### config.mk
export PLATFORM = ihp-sg13g2
export DESIGN_NAME = or1200_keccak_wbstage
export DESIGN_NICKNAME = d
export VERILOG_FILES = /design/src/rtl/or1200_keccak_wbstage.sv
export SDC_FILE = /design/constraint.sdc
export NUM_CORES = 1
export LEC_CHECK = 0
export ABC_AREA = 1
export BUFFER_PORTS_ARGS = -buffer_cell sg13g2_buf_2
export CAP_MARGIN = 0
export CORE_MARGIN = 20
export CORE_UTILIZATION = 39
export DETAILED_ROUTE_END_ITERATION = 8
export SLEW_MARGIN = 20
export SYNTH_ARGS = -nofsm -noshare
export SYNTH_HDL_FRONTEND = slang
export SYNTH_SLANG_ARGS = --single-unit
### constraint.sdc
create_clock -name clk -period 4.1 [get_ports clk]
set_clock_uncertainty 0.1 [all_clocks]
set_input_delay 1.23 -clock clk [delete_from_list [all_inputs] [get_ports clk]]
set_output_delay 1.23 -clock clk [all_outputs]
set_load 0.02 [all_outputs]
### src/rtl/or1200_keccak_wbstage.sv
// or1200_keccak_wbstage
//   Result staging between the Keccak coprocessor core and or1200_wbmux.
//   64-bit lanes from the core are buffered in a DEPTH-entry FIFO and
//   delivered to the pipeline one 32-bit word per accepted read.
//
// Ports
//   clk, rst          pipeline clock, asynchronous active-high reset
//   lane_valid/_data  lane offered by the core
//   lane_ready        FIFO not full (current occupancy only)
//   rd_req            Keccak read instruction wants its next word
//   wb_freeze         writeback freeze, blocks read acceptance
//   flush             synchronous clear of buffered data
//   keccak_dataout    registered word to wbmux muxin_keccak
//   keccak_dout_valid pulse: keccak_dataout updated on the previous edge
//   keccak_stall      read requested while nothing is buffered
//   level             occupied lane entries
module or1200_keccak_wbstage #(
  parameter int DEPTH    = 4,
  parameter int AW       = 2,
  parameter int HI_FIRST = 0
) (
  input  logic          clk,
  input  logic          rst,
  input  logic          lane_valid,
  input  logic [63:0]   lane_data,
  output logic          lane_ready,
  input  logic          rd_req,
  input  logic          wb_freeze,
  input  logic          flush,
  output logic [31:0]   keccak_dataout,
  output logic          keccak_dout_valid,
  output logic          keccak_stall,
  output logic [AW:0]   level
);

  localparam logic [AW:0] FULL = (AW+1)'(DEPTH);
  localparam logic        HF   = (HI_FIRST != 0);

  logic [63:0]   mem [DEPTH];
  logic [AW-1:0] wr_ptr;
  logic [AW-1:0] rd_ptr;
  logic [AW:0]   count;
  logic          hsel;

  logic          push;
  logic          accept;
  logic          free;
  logic          take_hi;
  logic [31:0]   rd_word;

  always_comb begin
    lane_ready   = (count != FULL);
    push         = lane_valid && lane_ready;
    accept       = rd_req && !wb_freeze && (count != '0);
    keccak_stall = rd_req && !wb_freeze && (count == '0);
    // Second half of a lane frees the entry.
    free         = accept && hsel;
    take_hi      = hsel ^ HF;
    rd_word      = take_hi ? mem[rd_ptr][63:32] : mem[rd_ptr][31:0];
    level        = count;
  end

  // Storage needs no reset: occupancy is tracked by the pointers/count.
  always_ff @(posedge clk) begin
    if (push && !flush)
      mem[wr_ptr] <= lane_data;
  end

  always_ff @(posedge clk or posedge rst) begin
    if (rst) begin
      wr_ptr            <= '0;
      rd_ptr            <= '0;
      count             <= '0;
      hsel              <= 1'b0;
      keccak_dataout    <= '0;
      keccak_dout_valid <= 1'b0;
    end else if (flush) begin
      wr_ptr            <= '0;
      rd_ptr            <= '0;
      count             <= '0;
      hsel              <= 1'b0;
      keccak_dout_valid <= 1'b0;
    end else begin
      keccak_dout_valid <= accept;
      if (push)
        wr_ptr <= wr_ptr + 1'b1;
      if (accept) begin
        keccak_dataout <= rd_word;
        hsel           <= ~hsel;
      end
      if (free)
        rd_ptr <= rd_ptr + 1'b1;
      case ({push, free})
        2'b10:   count <= count + 1'b1;
        2'b01:   count <= count - 1'b1;
        default: count <= count;
      endcase
    end
  end

endmodule
Word level (Yosys, flattened, before mapping)
Memory sizes are Yosys's and may differ from the RTL's.
Index checks and enable logic that the tools add are counted.

operators by class
  add/subtract/negate cells = 4
  equality and inequality tests = 3
  bitwise operators = 2
  muxes and demuxes = 12
  reductions and logical operators = 15

operator list
  kind                                                  number
  two-way mux 32 bit                                    1
  two-way mux 2 bit                                     4
  logical AND 1 bit                                     6
  one-hot mux 3 bit (2 select lines)                    1
  nonzero test 2 bit                                    3
  nonzero test 3 bit                                    2
  two-way mux 1 bit                                     5
  adder 2 x 1 -> 2 bit (second input constant)          2
  adder 3 x 1 -> 3 bit (second input constant)          1
  zero test 3 bit                                       1
  two-way mux 3 bit                                     1
  inequality test 3 bit (second input constant)         1
  subtractor 3 x 1 -> 3 bit (second input constant)     1
  equality test 2 x 1 -> 1 bit (second input constant)  1
  equality test 2 bit (second input constant)           1
  zero test 1 bit                                       2
  inverter 1 bit                                        2
  AND reduction 2 bit                                   1

storage, ports and cells
  memories kept = 1
  register bits = 41
  input bits = 70
  output and inout bits = 38
  bits in writable memories = 256

memory list
  memory  words  width  read ports  clocked after Yosys merged registers in  wr ports  line  RTL
  mem     4      64     1           0                                        1         39    logic [63:0] mem [DEPTH];

Depth between registers and ports, before layout
  depth after elaboration = 7
  depth in mapped cells = 10
  mapped depth without buffers = 10

Worst setup path before layout
No wires, ideal clock.

  path kind = input to output
  start point = input port wb_freeze
  end point = output port keccak_stall
  arrival time = 1470 ps
  stages = 2
  path buffers = 0
  setup slack = 1300 ps
  cell sequence = nand2b_1 -> nor2_1

on the way
  longest elaborated chain between the ends = 3

ends and longest elaborated chain
  item                             line  RTL
  start: declaration               28    input logic wb_freeze,
  zero test 1 bit                  55    keccak_stall = rd_req && !wb_freeze && (count == '0);
  logical AND 1 bit (2 in series)  55
  end: declaration                 32    output logic keccak_stall,

No other way between the ends.

Worst setup path after layout
Same ends and word-level chain as after synthesis.

==> impl_metrics.env <==
export IMPL_status="finished, final reports clean"
export IMPL_final_common_cell="o21ai_1"
export IMPL_critPathMaxFanout=2
export IMPL_maxCapViolCount=0
export IMPL_drive_above_1_share=0.1308
export IMPL_reg2reg_to="keccak_dataout[14]"
export IMPL_vdd_ir_drop_max_uv=4270
export IMPL_holdCritPathClass="reg2reg"
export IMPL_synth_avg_cell_area_um2=16.58
export IMPL_powerDensity_nw_per_um2=320.9
export IMPL_critical_path_required_ps=2770
export IMPL_clkTransAtPathRegs_ps=30
export IMPL_grt_start_max_net_pins=9
export IMPL_cts_htree_levels=3
export IMPL_post_route_period_util=0.7063
export IMPL_placed_area_um2=28450
export IMPL_cpPeakStageDelay_ps=110
export IMPL_critPathLaunchType="primary input"
export IMPL_clk_latency_ps=310
export IMPL_synth_area_um2=26510
export IMPL_grt_pass1_vias=11680
export IMPL_cts_root_buf="buf_8"
export IMPL_critical_path_buf_inv_count=2
export IMPL_post_cts_resized=0
export IMPL_start_util=0.3965
export IMPL_postRouteAntennaNets=0
export IMPL_startpoint="wb_freeze"
export IMPL_final_cell_mix="419 x o21ai_1, 297 x dfrbpq_1, 256 x tiehi, 236 x inv_1, 176 x buf_1"
export IMPL_criticalPathCategory="in2out"
export IMPL_diodes=0
export IMPL_clockBufferDepth=3
export IMPL_io_pins=108
export IMPL_fmax_mhz=345.3
export IMPL_grt_overflow_total=0
export IMPL_worstMarginPinSlew_ps=608.8
export IMPL_first_iter_violations=479
export IMPL_dpl_hpwl_um=36960
export IMPL_synth_seq_area_share=0.5488
export IMPL_min_period_ps=2896
export IMPL_holdWs_ps=186.2
export IMPL_grt_pass1_wl_um=75430
export IMPL_clkSinkCount=297
export IMPL_worstPathArrival_ps=1570
export IMPL_die_w_um=300.7
export IMPL_crit_path_end_kind="primary output"
export IMPL_r2r_start="hsel"
export IMPL_holdPathStages=2
export IMPL_postCtsHoldBufs=0
export IMPL_hold_path_end="mem[2][42]"
export IMPL_io_buffers=107
export IMPL_coreArea_um2=66870
export IMPL_rsz0062_at_grt="no"
export IMPL_dr_pass1_iters=4
export IMPL_gp_congestion=0.4878
export IMPL_antenna_found_initial=0
export IMPL_grt_usage=0.06948
export IMPL_cp_top_family="buffers and inverters"
export IMPL_finalMaxSlewViolations=0
export IMPL_worstHoldStart="mem[2][42]"
export IMPL_maxSlewHeadroom=0.7572
export IMPL_synthCells=1599
export IMPL_slowest_stage="buf_2"
export IMPL_path_cells="buf_2 -> nand2b_1 -> nor2_1 -> buf_2"
export IMPL_final_hold_violation_count=0
export IMPL_fin_area_um2=30530
export IMPL_fp_row_count=68
export IMPL_vias_per_cell=5.460
export IMPL_synth_seq_cells=297
export IMPL_finalSetupTns_ps=0
export IMPL_r2r_slack_ps=1930
export IMPL_area_growth_pct=15.13
export IMPL_path_common_cell="buf_2"
export IMPL_route_detailed_drc=0
export IMPL_setup_viol=0
export IMPL_vias=11310
export IMPL_cts_buffers=47
export IMPL_postCtsSetupBuffers=0
export IMPL_n_tap_cell=0
export IMPL_worst_r2r_cell_count=12
export IMPL_postRouteWirelength_um=48060
export IMPL_die_area_um2=90440
export IMPL_die_h_um=300.7
export IMPL_synth_distinct_cells=24
export IMPL_drv_fanout=0
export IMPL_ys_warn_count=1
export IMPL_tritoncts="done"
export IMPL_power_leakage_nw=2418
export IMPL_fin_nets=2140
export IMPL_post_drt_wl_per_cell_um=23.20
-- power by group --
part,switching (mW),internal [mW],total [mW]
clock network,0.847,1.61,2.46
logic,0.878,0.633,1.51
registers,0.404,5.42,5.83
total,2.13,7.66,9.80
-- final cells by class --
type | instances | area (µm²)
clock buffers | 50 | 2072
clock inverters | 1 | 5.443
fillers | 4057 | 36350
inverters | 237 | 1297
multi-input cells | 946 | 8477
flip-flops and latches | 297 | 14550
tie cells | 256 | 1858
repair buffers | 285 | 2266
-- worst max path at each step --
stage                               to  depth (start not counted)  slack [ps]
after floorplan           keccak_stall                          2        1300
after global placement    keccak_stall                          4        1190
after detailed placement    mem[0][13]                          9        1150
after CTS                 keccak_stall                          4        1200
after global routing      keccak_stall                          4        1180
final                     keccak_stall                          4        1200
-- worst reg2reg max path: cells and delay by family (launching register included) --
| family | cells | stage delay (ps) |
|---|---|---|
| compound gates | 3 | 210 |
| flops | 1 | 180 |
| simple gates | 2 | 170 |
| buf+inv | 7 | 1380 |
-- stage by stage --
| step | util | std cells | total power [mW] | setup slack (ps) |
|---|---|---|---|---|
| 4_1_cts | 0.4565 | 2072 | 9.849 | 1199 |
| 3_5_place_dp | 0.4254 | 2021 | 7.376 | 1152 |
| 6_report | 0.4565 | 2072 | 9.797 | 1204 |
| 2_1_floorplan | - | 1854 | 6.922 | 1300 |
| 5_1_grt | 0.4565 | 2072 | 10.23 | 1176 |
| 3_3_place_gp | 0.4254 | 2021 | 7.301 | 1191 |
-- synthesized netlist by cell type, drive strengths merged --
cell	n	share of area
nand4	1	0.00041
tiehi	1	0.00027
nor2b	2	0.00082
xnor2	1	0.00055
buf	118	0.082
nand2	274	0.089
nand2b	1	0.00034
nor3	2	0.00068
o21ai	419	0.14
dfrbpq	297	0.55
inv	237	0.049
nand3	104	0.036
a21oi	133	0.046
nor2	9	0.0029
-- per-layer routing --
metal,share of wire,vias to the layer above,wire [µm],global-route usage
Metal5,0,-,0,0
Metal4,0.013,0,643,0
Metal3,0.43,116,20660,0.1093
Metal2,0.56,5058,26760,0.1752
Metal1,-,6139,-,-
-- registers in the layout, summed over array words and instances, names as in the netlist --
signal / count
wr_ptr: 2
mem: 256
keccak_dout_valid: 1
keccak_dataout: 32
hsel: 1
level: 3
rd_ptr: 2
-- logic make-up after synthesis --
group / count (synthesis) / share of synthesized area
buffers and inverters: 355 / 0.1313
flip-flops: 297 / 0.5488
XOR/XNOR: 1 / 0.0005475
other: 1 / 0.0002737
AO/OA/AOI/OAI: 552 / 0.1891
AND/OR/NAND/NOR: 393 / 0.1301
No activity file was read; power rests on OpenSTA's default activity.
